`src/rtl/addsub_arbiter_pkg.sv`:
```
// Shared definitions for the two-requester saturating add/sub arbiter.
package addsub_arbiter_pkg;

    // The controller is IDLE when nothing is held and HOLD while a result waits for its owner.
    typedef enum logic {
        StIdle = 1'b0,
        StHold = 1'b1
    } state_e;

    // Bit positions within the [N V Z] flag vector.
    localparam int unsigned FLAG_N = 2;
    localparam int unsigned FLAG_V = 1;
    localparam int unsigned FLAG_Z = 0;

    // Saturation values used on signed overflow.
    localparam logic [15:0] SAT_POS = 16'h7FFF;
    localparam logic [15:0] SAT_NEG = 16'h8000;

endpackage

```
`src/rtl/addsub_16bit.sv`:
```
// Combinational 16-bit saturating add/subtract that produces [N V Z] flags.
module addsub_16bit
    import addsub_arbiter_pkg::*;
(
    input  logic [15:0] a_in,
    input  logic [15:0] b_in,
    input  logic        is_sub,
    output logic [15:0] sum_out,
    output logic [2:0]  flag
);

    logic [16:0] a_x;
    logic [16:0] b_x;
    logic [16:0] raw;
    logic        ovf;

    // A 17-bit sign-extended result exposes overflow as a mismatch of its top two bits.
    always_comb begin
        a_x     = {a_in[15], a_in};
        b_x     = {b_in[15], b_in};
        raw     = is_sub ? (a_x - b_x) : (a_x + b_x);
        ovf     = raw[16] ^ raw[15];
        sum_out = ovf ? (raw[16] ? SAT_NEG : SAT_POS) : raw[15:0];
        flag         = '0;
        flag[FLAG_N] = sum_out[15];
        flag[FLAG_V] = ovf;
        flag[FLAG_Z] = (sum_out == 16'h0000);
    end

endmodule

```
`src/rtl/addsub_arbiter.sv`:
```
// Round-robin arbiter sharing one saturating add/sub unit between two requesters.
// Results are held until the owning requester accepts them; only req0 may update flags_q.
module addsub_arbiter
    import addsub_arbiter_pkg::*;
#(
    parameter int unsigned DATA_W = 16,
    parameter int unsigned FLAG_W = 3
) (
    input  logic              clk,
    input  logic              rst_n,

    input  logic              req0_valid,
    output logic              req0_ready,
    input  logic [DATA_W-1:0] req0_a,
    input  logic [DATA_W-1:0] req0_b,
    input  logic              req0_sub,
    input  logic              req0_setf,

    input  logic              req1_valid,
    output logic              req1_ready,
    input  logic [DATA_W-1:0] req1_a,
    input  logic [DATA_W-1:0] req1_b,
    input  logic              req1_sub,

    output logic              rsp0_valid,
    input  logic              rsp0_ready,
    output logic              rsp1_valid,
    input  logic              rsp1_ready,
    output logic [DATA_W-1:0] rsp_sum,
    output logic [FLAG_W-1:0] rsp_flag,
    output logic [FLAG_W-1:0] flags_q
);

    state_e              state_q, state_d;
    logic                owner_q, owner_d;
    logic                pri_q, pri_d;
    logic [DATA_W-1:0]   sum_q, sum_d;
    logic [FLAG_W-1:0]   flag_q, flag_d;
    logic [FLAG_W-1:0]   flags_d;

    logic                grant0, grant1;
    logic                owner_rdy;
    logic                can_accept;
    logic                accept;
    logic [DATA_W-1:0]   mux_a, mux_b;
    logic                mux_sub;
    logic [DATA_W-1:0]   alu_sum;
    logic [FLAG_W-1:0]   alu_flag;

    // Grant, readiness and the operand mux; the winner is req1 exactly when grant1 is set.
    always_comb begin
        grant0     = req0_valid & (~req1_valid | ~pri_q);
        grant1     = req1_valid & (~req0_valid | pri_q);
        owner_rdy  = owner_q ? rsp1_ready : rsp0_ready;
        can_accept = (state_q == StIdle) | ((state_q == StHold) & owner_rdy);
        // Readies are forced low during reset even though the state is already IDLE.
        req0_ready = rst_n & grant0 & can_accept;
        req1_ready = rst_n & grant1 & can_accept;
        accept     = (req0_valid & req0_ready) | (req1_valid & req1_ready);
        mux_a      = grant1 ? req1_a : req0_a;
        mux_b      = grant1 ? req1_b : req0_b;
        mux_sub    = grant1 ? req1_sub : req0_sub;
    end

    addsub_16bit u_addsub (
        .a_in    (mux_a),
        .b_in    (mux_b),
        .is_sub  (mux_sub),
        .sum_out (alu_sum),
        .flag    (alu_flag)
    );

    // Next-state for the FSM, result registers, priority pointer and architectural flags.
    always_comb begin
        state_d = state_q;
        owner_d = owner_q;
        pri_d   = pri_q;
        sum_d   = sum_q;
        flag_d  = flag_q;
        flags_d = flags_q;
        if (accept) begin
            // A same-cycle response handshake frees the slot, so overwriting is safe.
            state_d = StHold;
            owner_d = grant1;
            pri_d   = ~grant1;
            sum_d   = alu_sum;
            flag_d  = alu_flag;
            if (!grant1 && req0_setf) begin
                flags_d = alu_flag;
            end
        end else if ((state_q == StHold) && owner_rdy) begin
            state_d = StIdle;
        end
    end

    // State registers; reset discards any held result.
    always_ff @(posedge clk or negedge rst_n) begin
        if (!rst_n) begin
            state_q <= StIdle;
            owner_q <= 1'b0;
            pri_q   <= 1'b0;
            sum_q   <= '0;
            flag_q  <= '0;
            flags_q <= '0;
        end else begin
            state_q <= state_d;
            owner_q <= owner_d;
            pri_q   <= pri_d;
            sum_q   <= sum_d;
            flag_q  <= flag_d;
            flags_q <= flags_d;
        end
    end

    // Response channel outputs follow the held result and its owner.
    always_comb begin
        rsp0_valid = (state_q == StHold) & ~owner_q;
        rsp1_valid = (state_q == StHold) & owner_q;
        rsp_sum    = sum_q;
        rsp_flag   = flag_q;
    end

endmodule

```
`config.mk`:
```
export PLATFORM = asap7
export DESIGN_NAME = addsub_arbiter
export DESIGN_NICKNAME = d
export VERILOG_FILES = /design/src/rtl/addsub_arbiter_pkg.sv /design/src/rtl/addsub_16bit.sv /design/src/rtl/addsub_arbiter.sv
export SDC_FILE = /design/constraint.sdc
export NUM_CORES = 1
export LEC_CHECK = 0
export BUFFER_PORTS_ARGS = -buffer_cell BUFx2_ASAP7_75t_R
export CORE_ASPECT_RATIO = 1.25
export CORE_MARGIN = 0.5
export CORE_UTILIZATION = 60
export CORNER = WC
export CTS_CLUSTER_SIZE = 28
export DETAILED_ROUTE_END_ITERATION = 6
export GPL_ROUTABILITY_DRIVEN = 0
export PLACE_DENSITY_LB_ADDON = 0.05
export REMOVE_ABC_BUFFERS = 1
export SYNTH_ARGS = -nofsm -noshare
export SYNTH_HDL_FRONTEND = slang
export SYNTH_SLANG_ARGS = --single-unit
```
`constraint.sdc`:
```
# times in ps, capacitances in fF
create_clock -name clk -period 1766 [get_ports clk]
set_input_delay 353.2 -clock clk [delete_from_list [all_inputs] [get_ports clk]]
set_output_delay 353.2 -clock clk [all_outputs]
set_load 2 [all_outputs]
```
### Yosys cells after proc, flatten, opt, wreduce, memory -nomap -nowiden

Cells that the tools add are included.

* register bits after elaboration: 25
* output and inout port bits: 26
* word-level logic and storage cells: 45

* bitwise logic cells: 22
* add/sub/neg operators: 2
* muxes and demuxes: 9
* reductions and logical operators: 6

Operator list (count)
* 16-bit two-way mux: 4
* 16-bit by 16-bit adder with 17-bit output: 1
* 17-bit two-way mux: 1
* 16-bit by 16-bit subtractor with 17-bit output: 1
* 16-bit zero test: 1
* 1-bit bitwise AND: 11
* 1-bit inverter: 6
* 1-bit two-way mux: 4
* 1-bit OR: 4
* 1-bit logical AND: 2
* 2-bit AND reduction: 1
* 2-bit nonzero test: 1
* 1-bit zero test: 1
* 1-bit XOR: 1

### Logic depth before layout (Yosys ltp)

Gate-level depths: netlist of run 1.

* word-level depth: 9
* mapped depth: 18
* gate-level depth less buffers: 14

### Hierarchy

From an unflattened synthesis of run 1, not the netlist that was laid out.

* cells, all modules: 545
* area total of the unflattened synthesis: 61.571 um2

By module, submodules not included
* addsub_16bit: times used 1, area each 37.879 um2, cells each 350, sequential area each 0.000 um2
* addsub_arbiter: times used 1, area each 23.692 um2, cells each 195, sequential area each 9.477 um2

### Worst setup path before layout of run 1

OpenSTA, ideal clock, no wires.

* kind: input to register
* start point: input req1_valid
* end point: register flags_q[0]
* data arrival time: 1132.9 ps
* buffers on the path: 3
* stages on the path: 15
* slack: 622.5 ps
* setup time: 10.6 ps
* required time: 1755.4 ps
* cells stage by stage: BUFx4f -> INVx3 -> OR4x1 -> AO221x1 -> OR4x2 -> AND3x2 -> OA33x2 -> OR5x1 -> AND2x4 -> OA211x2 -> OR5x1 -> BUFx3 -> AO211x2 -> OA211x2 -> BUFx6f

* longest elaborated chain between the ends: 8
* elaborated cells on any way between the ends: 24
* those cells by class: 2 x add/sub; 6 x mux; 12 x bitwise; 4 x reduce/logical

Ends and longest elaborated chain
* start: declaration: line addsub_arbiter.sv:19 `input logic req1_valid,`
* parallel branches: the longest is 8 deep, another holds 16-bit by 16-bit adder with 17-bit output
* end signal: assignment: line addsub_arbiter.sv:111 `flags_q <= flags_d;`
* end: declaration: line addsub_arbiter.sv:31 `output logic [FLAG_W-1:0] flags_q`

Parallel ways; which one is timed is not known.
A chain may end at the register's enable or synchronous reset.

### Final worst setup path of run 1

* start point: input req1_valid
* end point: register sum_q[2], in the netlist rsp_sum[2]

* longest elaborated chain between the ends: 7
* elaborated cells on any way between the ends: 20
* those cells by class: 2 x add/sub; 6 x mux; 12 x bitwise

Ends and longest elaborated chain
* parallel branches: the longest is 7 deep, another holds 16-bit by 16-bit adder with 17-bit output
* end signal: assignment: line addsub_arbiter.sv:109 `sum_q <= sum_d;`
* end: declaration: line addsub_arbiter.sv:37 `logic [DATA_W-1:0] sum_q, sum_d;`

Parallel ways; which one is timed is not known.

==> flow_summary.json, run 1 <==
{
  "outcome": "finished clean",
  "synthFlopType": "DFFASRHQNx1",
  "crit_start": "req1_valid",
  "synth_commonest_cells": "AO21x1 (76), AND3x1 (49), INVx1 (42)",
  "hold_viol_final": 0,
  "grt-ovfl-total": 0,
  "cp_top_family": "compound AO/OA/AOI/OAI gates",
  "timing.rr.end": "rsp_sum[11]",
  "setup.worst_path.start_class": "input port",
  "grt_pass1_vias": 5341,
  "drive_gt1_frac": 0.441,
  "drv_slew": 0,
  "async_reset_ff_frac": 1.00,
  "clkLatencyLatePin_ps": 78,
  "fin_nets": 767,
  "setup_viol": 0,
  "yosysWarnings": 1,
  "wl_per_cell_um": 1.89,
  "n_antenna_cell": 0,
  "start_util": 0.615,
  "rows": 44,
  "area_delta_synth_final_pct": 12.2,
  "cp.required_ps": 1818,
  "path_max_fanout": 37,
  "cts_buffers": 3,
  "drc": 0,
  "synth_seq_cells": 24,
  "total_leakage_power_uw": 0.770,
  "num-fill-cells": 683,
  "post-route-min-period_ps": 1402,
  "holdBufCountCts": 0,
  "drt-vias-per-instance": 7.62,
  "synth_area_leaders": "DFFASRHQNx1 (13%), AO21x1 (9.5%), XNOR2x2 (8.7%)",
  "cts_sinks": 24,
  "io_pins": 99,
  "crit_cells": 13,
  "final_util": 0.690,
  "r2r-start": "pri_q",
  "die_w_um": 10.6,
  "synth_largest_area_cell": "DFFASRHQNx1",
  "endpoint": "rsp_sum[2]",
  "routed_wirelength_um": 1470,
  "maxCapViolations": 0,
  "synth_top_area_frac": 0.130,
  "crit_chain": "BUFx2, INVx3, AO21x2, AO221x1, OA31x2, XNOR2x2, XNOR2x2, AND5x1, AO221x1, AO211x2, AND3x1, MAJx2, AO21x1",
  "r2r_slack_ps": 602,
  "grt_pass1_wl_um": 2400,
  "cts_max_level": 1,
  "grt_max_degree": 38,
  "postRouteAntennaNets": 0,
  "rsz0062_at_grt": "no",
  "worst_hold_path_type": "reg2reg",
  "ys_seq_area_frac": 0.130,
  "maxSlewHeadroom": 0.265,
  "setup_tns_ps": 0,
  "worstMarginPinSlew_ps": 235,
  "drt-initial-drc-count": 145,
  "arrival_ps": 1453,
  "worstRegToRegCells": 13,
  "end_kind": "flip-flop",
  "path_class": "in2reg",
  "die_y_um": 13.1,
  "syn_inst": 600,
  "grt_usage": 0.130,
  "postCtsSetupBuffers": 0,
  "clkTransAtPathRegs_ps": 39,
  "drtPass1Iterations": 4,
  "period_share": 0.794,
  "power.density_nw_per_um2": 2310,
  "dieArea_um2": 139,
  "vias": 5941,
  "syn_area_um2": 69.8,
  "numPortBuffers": 98,
  "cts-resized-gates": 0,
  "core_um2": 114,
  "syn_area_per_cell_um2": 0.116,
  "vdd_drop_max_v": 0.00107,
  "cts_tree": "done",
  "slowest_stage": "AO221x1",
  "clock.fmax_mhz": 714,
  "yosysMostFrequentCell": "AO21x1",
  "root_buffer": "BUFx4",
  "cts_buffer_depth": 2,
  "synth_cell_type_count": 45,
  "crit_buf_inv": 2,
  "hpwl_um": 1240,
  "final.setup_skew_ps": 5.42,
  "critical_path.max_stage_delay_ps": 160
}
## cell usage in the layout, fill, tap and decap left out, types with 14 or more instances in the layout
cell type / n
OR3x1: 30
OR2x2: 19
NAND2x1: 28
XNOR2x2: 38
OR4x1: 23
MAJx2: 24
BUFx2: 100
OA21x2: 24
AO21x1: 75
AND3x1: 49
AND2x2: 36
OA211x2: 14
DFFASRHQNx1: 24
NOR2x1: 15
AOI21x1: 16
TIEHIx1: 24
INVx1: 42
AND4x1: 16
## routing by layer
layer	wire length, um	part of all wire	up-vias	global-route usage
M7	0	0	-	0
M6	0	0	0	0
M5	35	0.024	0	0.0239
M4	124	0.084	64	0.0109
M3	779	0.53	375	0.288
M2	535	0.36	3136	0.297
M1	-	-	2366	-
## where the power goes
| group | switching (uW) | internal [uW] | total, uW |
|---|---|---|---|
| clock network | 3.76 | 2.60 | 6.36 |
| logic | 72.3 | 77.2 | 150 |
| registers | 3.00 | 21.4 | 24.5 |
| total | 79.1 | 101 | 181 |
## per-stage QoR
step / area [um^2] / total power (uW) / setup slack, ps / cells / hold WS [ps]
after floorplan: 68.1 / 153 / 436 / 588 / 91.0
after global placement: 77.9 / 173 / 306 / 776 / 93.5
after detailed placement: 77.9 / 175 / 289 / 776 / 96.0
after CTS: 78.3 / 181 / 379 / 780 / 95.0
after global routing: 78.3 / 189 / 333 / 780 / 101
final: 78.3 / 181 / 364 / 780 / 94.7
## state kept, by name (all words and copies together) (netlist names)
register  flops
rsp_flag      2
pri_q         1
state_q       1
flags_q       3
rsp_sum      16
owner_q       1
## how the worst min path moves through the flow
stage / to / from / cells after the start
floorplan: owner_q / owner_q / 1
global placement: owner_q / owner_q / 1
detailed placement: owner_q / owner_q / 1
CTS: owner_q / owner_q / 1
global route: owner_q / owner_q / 1
finish: owner_q / owner_q / 1
## logic make-up after synthesis
group           after synthesis  synth area share
fa+ha+maj                    25            0.0480
other cells                   1          0.000626
flops                        24             0.130
simple gates                232             0.309
compound gates              194             0.339
buf+inv                      78            0.0670
xor+xnor                     46             0.106
## layout make-up
| cell class | count | area [um^2] | share of cell area |
|---|---|---|---|
| inverters | 43 | 1.91 | 0.0244 |
| clock buffers | 3 | 0.306 | 0.00391 |
| well taps | 88 | 2.57 | 0.0328 |
| flip-flops and latches | 24 | 9.10 | 0.116 |
| tie cells | 24 | 1.05 | 0.0134 |
| clock inverters | 1 | 0.0729 | 0.000931 |
| multi-input cells | 497 | 56.0 | 0.715 |
| repair buffers | 100 | 7.29 | 0.0931 |
Note: power is estimated with default switching activity, not from simulation.
==> inputs of run 2 (changes only) <==
- ABC_AREA: unset -> 1
- CORE_UTILIZATION: 60 -> 58
- clock period: 1766 -> 1301 ps (I/O delays scaled with it)
==> run 2 against run 1 <==
Area after synthesis shrank 3.0%. Count of clock-buffer cells in the layout grew 1. Non-clock buffer count is 4 higher. Sequential power up 51%.
==> flow_summary.json, run 2 <==
{
  "outcome": "finished clean",
  "start_util": 0.593,
  "vias": 4883,
  "use_m4": 0.0115,
  "synth_top_area_frac": 0.134,
  "crit_start": "req0_valid",
  "synth_largest_area_cell": "DFFASRHQNx1",
  "r2r-start": "pri_q",
  "period_share": 0.855,
  "postCtsSetupBuffers": 0,
  "yosysWarnings": 1,
  "hold_viol_final": 0,
  "pre_cts_ws_ps": 110,
  "drv_slew": 0,
  "drc": 0,
  "grtUsagem3": 0.252,
  "vdd_drop_max_v": 0.00136,
  "syn_area_um2": 67.8,
  "path_max_fanout": 20,
  "worst_slack_ps": 189,
  "cts_buffers": 3,
  "internal-power_uw": 113,
  "endpoint": "rsp_sum[8]",
  "final_cell_mix": "INVx1 (116), BUFx2 (102), NAND2x1 (84)",
  "cp.required_ps": 1350,
  "power.density_nw_per_um2": 3150,
  "yosysMostFrequentCell": "INVx1",
  "synth_seq_cells": 24,
  "pwr-share-seq": 0.153,
  "combPwrFrac": 0.806,
  "worst_hold_path_type": "reg2reg",
  "dp.cells": 793,
  "postRouteAntennaNets": 0,
  "final.setup_skew_ps": 4.10,
  "async_reset_ff_frac": 1.00,
  "synthFlopType": "DFFASRHQNx1",
  "rsz0062_at_grt": "no",
  "cts_buffer_depth": 2,
  "syn_area_per_cell_um2": 0.113,
  "grt_max_degree": 43,
  "root_buffer": "BUFx4",
  "maxSlewHeadroom": 0.357,
  "syn_inst": 599,
  "rows": 44,
  "postLayoutCellArea_um2": 76.8,
  "clkTransAtPathRegs_ps": 35,
  "r2r_slack_ps": 264,
  "p_switching_uw": 127,
  "drtPass1Iterations": 2,
  "largest_reg_flops": 16,
  "drive_gt1_frac": 0.305,
  "die_y_um": 13.1,
  "n_antenna_cell": 0,
  "drt-vias-per-instance": 6.13,
  "core_um2": 114,
  "timing.rr.end": "rsp_sum[8]",
  "dieArea_um2": 140,
  "grt-ovfl-total": 0,
  "wl_per_cell_um": 1.41,
  "holdBufCountCts": 0,
  "post-route-min-period_ps": 1112,
  "ys_seq_area_frac": 0.134,
  "use_m2": 0.231,
  "worstRegToRegCells": 23,
  "cts_max_level": 1,
  "path_class": "in2reg",
  "synth_cell_type_count": 32,
  "final_cells": 797,
  "routed_wirelength_um": 1130,
  "switching_share": 0.528,
  "place_area_um2": 76.3,
  "cts_tree": "done",
  "p_clk_frac": 0.041,
  "grt_pass1_wl_um": 2010,
  "maxCapViolations": 0,
  "power.total_uw": 242,
  "grt-busiest-layer": "M3",
  "arrival_ps": 1161,
  "setup_viol": 0,
  "fin_nets": 784,
  "area_delta_synth_final_pct": 13.3,
  "die_w_um": 10.7,
  "io_pins": 99,
  "grt_usage": 0.109,
  "setup.worst_path.start_class": "input port",
  "total_leakage_power_uw": 0.664,
  "hpwl_um": 1040,
  "grt_pass1_vias": 4905,
  "cts_sinks": 24,
  "end_kind": "flip-flop",
  "final_common_cell": "INVx1",
  "clkLatencyLatePin_ps": 76,
  "clock.fmax_mhz": 899,
  "numPortBuffers": 98,
  "worstMarginPinSlew_ps": 206,
  "drt-initial-drc-count": 30,
  "synth_area_leaders": "DFFASRHQNx1 (13%), OAI21x1 (13%), NAND2x1 (11%)",
  "synth_commonest_cells": "INVx1 (116), NAND2x1 (84), OAI21x1 (74)",
  "cts-resized-gates": 0
}
==> run 2: cell types whose count changed after synthesis, moves of 24 or more <==
cell | before | now
INVx1 | 42 | 116
AO21x1 | 76 | 13
OAI21x1 | 11 | 74
NAND2x1 | 28 | 84
AND3x1 | 49 | 7
AOI21x1 | 16 | 52
XNOR2x2 | 38 | 4
NOR2x1 | 15 | 45
OR3x1 | 30 | 0
MAJx2 | 24 | 0
==> run 2: area by class of cell <==
cell class | count | area [um^2]
multi-input combinational | 428 | 50.3
fill | 721 | 37.4
sequential | 24 | 9.10
timing repair buffer | 104 | 7.64
inverter | 125 | 5.66
tap | 88 | 2.57
tie | 24 | 1.05
clock buffer | 4 | 0.481
==> run 2: kinds of logic (layout without fill, tap and decap cells) <==
kind of cell             Yosys count  in the layout  share of synthesized area
other                              1             24                   0.000646
buffers and inverters            146            233                      0.123
adder cells (fa/ha/maj)            1              1                    0.00301
XOR/XNOR                          22             22                     0.0525
flip-flops                        24             24                      0.134
AO/OA/AOI/OAI                    182            182                      0.312
AND/OR/NAND/NOR                  223            223                      0.375
==> run 2: worst max-delay path: stages <==
cell and delay (ps):
BUFx2 33, NAND2x2 24, BUFx3 106, NAND3x2 27, OAI21x1 47, INVx3 72
NAND2x1 40, OAI21x1 27, INVx1 28, FAx1 37, INVx1 30, OAI21x1 22
AOI21x1 31, NAND2x1 22, AOI21x1 38, NAND2x2 28, NOR2x2 26, NOR2x1 23
XOR2x2 61, NAND2x1 24, AND2x4 52, INVx1 21, AO21x1 25, OA21x2 31
==> run 2: worst min-delay path by stage <==
stage | startpoint | endpoint | slack [ps] | depth (start not counted)
final | rsp_sum[11] | rsp_sum[11] | 83 | 1
after detailed placement | rsp_sum[10] | rsp_sum[10] | 84 | 1
after global routing | rsp_sum[9] | rsp_sum[9] | 86 | 1
after global placement | rsp_sum[10] | rsp_sum[10] | 84 | 1
after floorplan | rsp_sum[13] | rsp_sum[13] | 80 | 1
after CTS | rsp_sum[10] | rsp_sum[10] | 84 | 1
==> run 2: per-layer routing <==
metal / wire, um / up-vias
M7: 0 / -
M6: 0 / 0
M3: 632 / 196
M1: - / 2082
M4: 61 / 43
M2: 405 / 2562
M5: 28 / 0
==> run 2: stage by stage <==
step           utilization  TNS (ps)  hold slack (ps)
2_1_floorplan            -     -1034             80.3
3_3_place_gp         0.668         0             83.6
3_5_place_dp         0.668         0             84.4
4_1_cts              0.672         0             83.7
5_1_grt              0.672         0             86.1
6_report             0.672         0             83.1
==> run 2: power groups by stage <==
stage / sequential [uW] / clock [uW] / combinational (uW)
after floorplan: 36.6 / 0 / 168
after global routing: 37.5 / 10.7 / 206
final: 36.9 / 10.0 / 195
after global placement: 37.4 / 0 / 194
after CTS: 37.0 / 10.2 / 196
after detailed placement: 37.5 / 0 / 196
==> inputs of run 3 (changes only) <==
- CELL_PAD_IN_SITES_DETAIL_PLACEMENT: unset -> 0
- CELL_PAD_IN_SITES_GLOBAL_PLACEMENT: unset -> 1
- CORE_UTILIZATION: 58 -> 44
==> run 3 against run 2 <==
Via count down 0.49%. Global-route usage down 2.0 points. Routed wire length increased by 9.7%. Register-to-register slack lost 13 ps. Count of clock-buffer cells in the layout stayed put. Clock power is essentially flat. Non-clock buffer count decreased by 1. Critical endpoint unchanged. Utilization down 16 points. Clock skew grew 0.37 ps. Combinational power hardly changed. Sequential share of layout area shrank 0.063 points. Highest routed layer unchanged. Sequential power about the same. Largest cell class unchanged.
==> flow_summary.json, run 3 (synthesis gave the netlist of run 2 again) <==
{
  "routed_wirelength_um": 1240,
  "grt_pass1_vias": 4935,
  "setup.worst_path.start_class": "input port",
  "grt-ovfl-total": 0,
  "final_cells": 810,
  "crit_buf_inv": 6,
  "postLayoutCellArea_um2": 77.2,
  "cp.required_ps": 1350,
  "grt-busiest-layer": "M2",
  "n_antenna_cell": 0,
  "cts_buffer_depth": 2,
  "area_delta_synth_final_pct": 13.9,
  "postCtsSetupBuffers": 0,
  "clock.fmax_mhz": 889,
  "drive_gt1_frac": 0.304,
  "final.setup_skew_ps": 4.47,
  "arrival_ps": 1173,
  "r2r-start": "pri_q",
  "root_buffer": "BUFx4",
  "grt_usage": 0.0882,
  "final_cell_mix": "INVx1 (116), BUFx2 (100), NAND2x1 (84)",
  "vdd_drop_max_v": 0.00203,
  "path_max_fanout": 20,
  "cts_buffers": 3,
  "postRouteAntennaNets": 0,
  "hold_end": "rsp_sum[3]",
  "final_common_cell": "INVx1",
  "use_m4": 0.0112,
  "fin_nets": 783,
  "hold_slack_ps": 83.0,
  "critical_path.max_stage_delay_ps": 108,
  "grt_max_degree": 30,
  "worstRegToRegCells": 23,
  "place_area_um2": 76.7,
  "drt-vias-per-instance": 6.00,
  "power.density_nw_per_um2": 3150,
  "worst_hold_path_type": "reg2reg",
  "grtUsagem3": 0.195,
  "rsz0062_at_grt": "no",
  "cts_max_level": 1,
  "drt-initial-drc-count": 58,
  "die_y_um": 14.9,
  "numPortBuffers": 98,
  "drc": 0,
  "drv_slew": 0,
  "wl_per_cell_um": 1.53,
  "outcome": "finished clean",
  "setup_viol": 0,
  "grt_pass1_wl_um": 2170,
  "end_kind": "flip-flop",
  "vias": 4859,
  "timing.rr.end": "rsp_sum[8]",
  "die_w_um": 12.1,
  "maxSlewHeadroom": 0.344,
  "hold_viol_final": 0,
  "dieArea_um2": 180,
  "dp.cells": 806,
  "clkTransAtPathRegs_ps": 36,
  "final_util": 0.509,
  "hpwl_um": 1130,
  "core_um2": 152,
  "io_pins": 99,
  "cts-resized-gates": 0,
  "num-fill-cells": 891,
  "largest_reg_flops": 16,
  "path_class": "in2reg",
  "post-route-min-period_ps": 1125,
  "period_share": 0.864,
  "worstMarginPinSlew_ps": 210,
  "total_leakage_power_uw": 0.665,
  "r2r_slack_ps": 251,
  "hold_start": "rsp_sum[3]",
  "crit_chain": "BUFx2, NAND2x2, BUFx3, NAND3x2, OAI21x1, INVx3, NAND2x1, OAI21x1, INVx1, FAx1, INVx1, OAI21x1, AOI21x1, NAND2x1, AOI21x1, NAND2x2, NOR2x2, NOR2x1, XOR2x2, NAND2x1, AND2x4, INVx1, AO21x1, OA21x2",
  "drtPass1Iterations": 2,
  "cts_tree": "done",
  "holdBufCountCts": 0,
  "holdPathStages": 1,
  "slowest_stage": "BUFx3",
  "cts_sinks": 24,
  "power.total_uw": 243,
  "cp_top_family": "buffers and inverters",
  "maxCapViolations": 0,
  "rows": 51,
  "start_util": 0.447,
  "clkLatencyLatePin_ps": 76,
  "use_m2": 0.196
}
## run 3: changes by cell type in the layout (fill, tap and decap cells not counted), sizes merged
cell  delta
BUF      -1
## run 3: worst max-delay path by stage
stage                     from          end  slack, ps  cells after the start
finish              req0_valid   rsp_sum[8]        176                     24
global route        req0_valid  rsp_flag[0]        130                     25
CTS                 req0_valid   rsp_sum[8]        182                     24
detailed placement  req0_valid   rsp_sum[8]         98                     24
global placement    req0_valid   rsp_sum[8]        115                     24
floorplan           req0_valid   rsp_sum[8]        -76                     23
## run 3: report_power, final
| group | total, uW | internal, uW | switching [uW] |
|---|---|---|---|
| sequential | 36.9 | 30.9 | 5.92 |
| clock | 10.1 | 5.28 | 4.82 |
| combinational | 196 | 77.2 | 118 |
| total | 243 | 113 | 129 |
## run 3: through the flow
| step | TNS [ps] | setup slack (ps) |
|---|---|---|
| detailed placement | 0 | 98.1 |
| global placement | 0 | 115 |
| finish | 0 | 176 |
| floorplan | -1034 | -75.6 |
| CTS | 0 | 182 |
| global route | 0 | 130 |
## run 3: area by class of cell
type,count,area (um^2),area share
Clock buffer,4,0.481,0.00623
Inverter,125,5.66,0.0733
Multi-Input combinational cell,428,50.3,0.652
Sequential cell,24,9.10,0.118
Tap cell,102,2.97,0.0385
Tie cell,24,1.05,0.0136
Timing Repair Buffer,103,7.64,0.0990
## run 3: worst reg2reg max path, stage delays in order (launching register included)
cell	delay, ps
DFFASRHQNx1	126
NAND2x2	42
BUFx3	108
NAND3x2	45
OAI21x1	48
INVx3	74
NAND2x1	40
OAI21x1	28
INVx1	30
FAx1	38
INVx1	29
OAI21x1	22
AOI21x1	32
NAND2x1	23
AOI21x1	39
NAND2x2	29
NOR2x2	27
NOR2x1	24
XOR2x2	62
NAND2x1	25
AND2x4	54
INVx1	22
AO21x1	26
OA21x2	31
## run 3: per-layer routing
layer	vias up	part of all wire	routed length (um)
M1	2081	-	-
M2	2573	0.39	481
M3	160	0.54	668
M4	45	0.042	52
M5	0	0.026	32
M6	0	0	0
M7	-	0	0
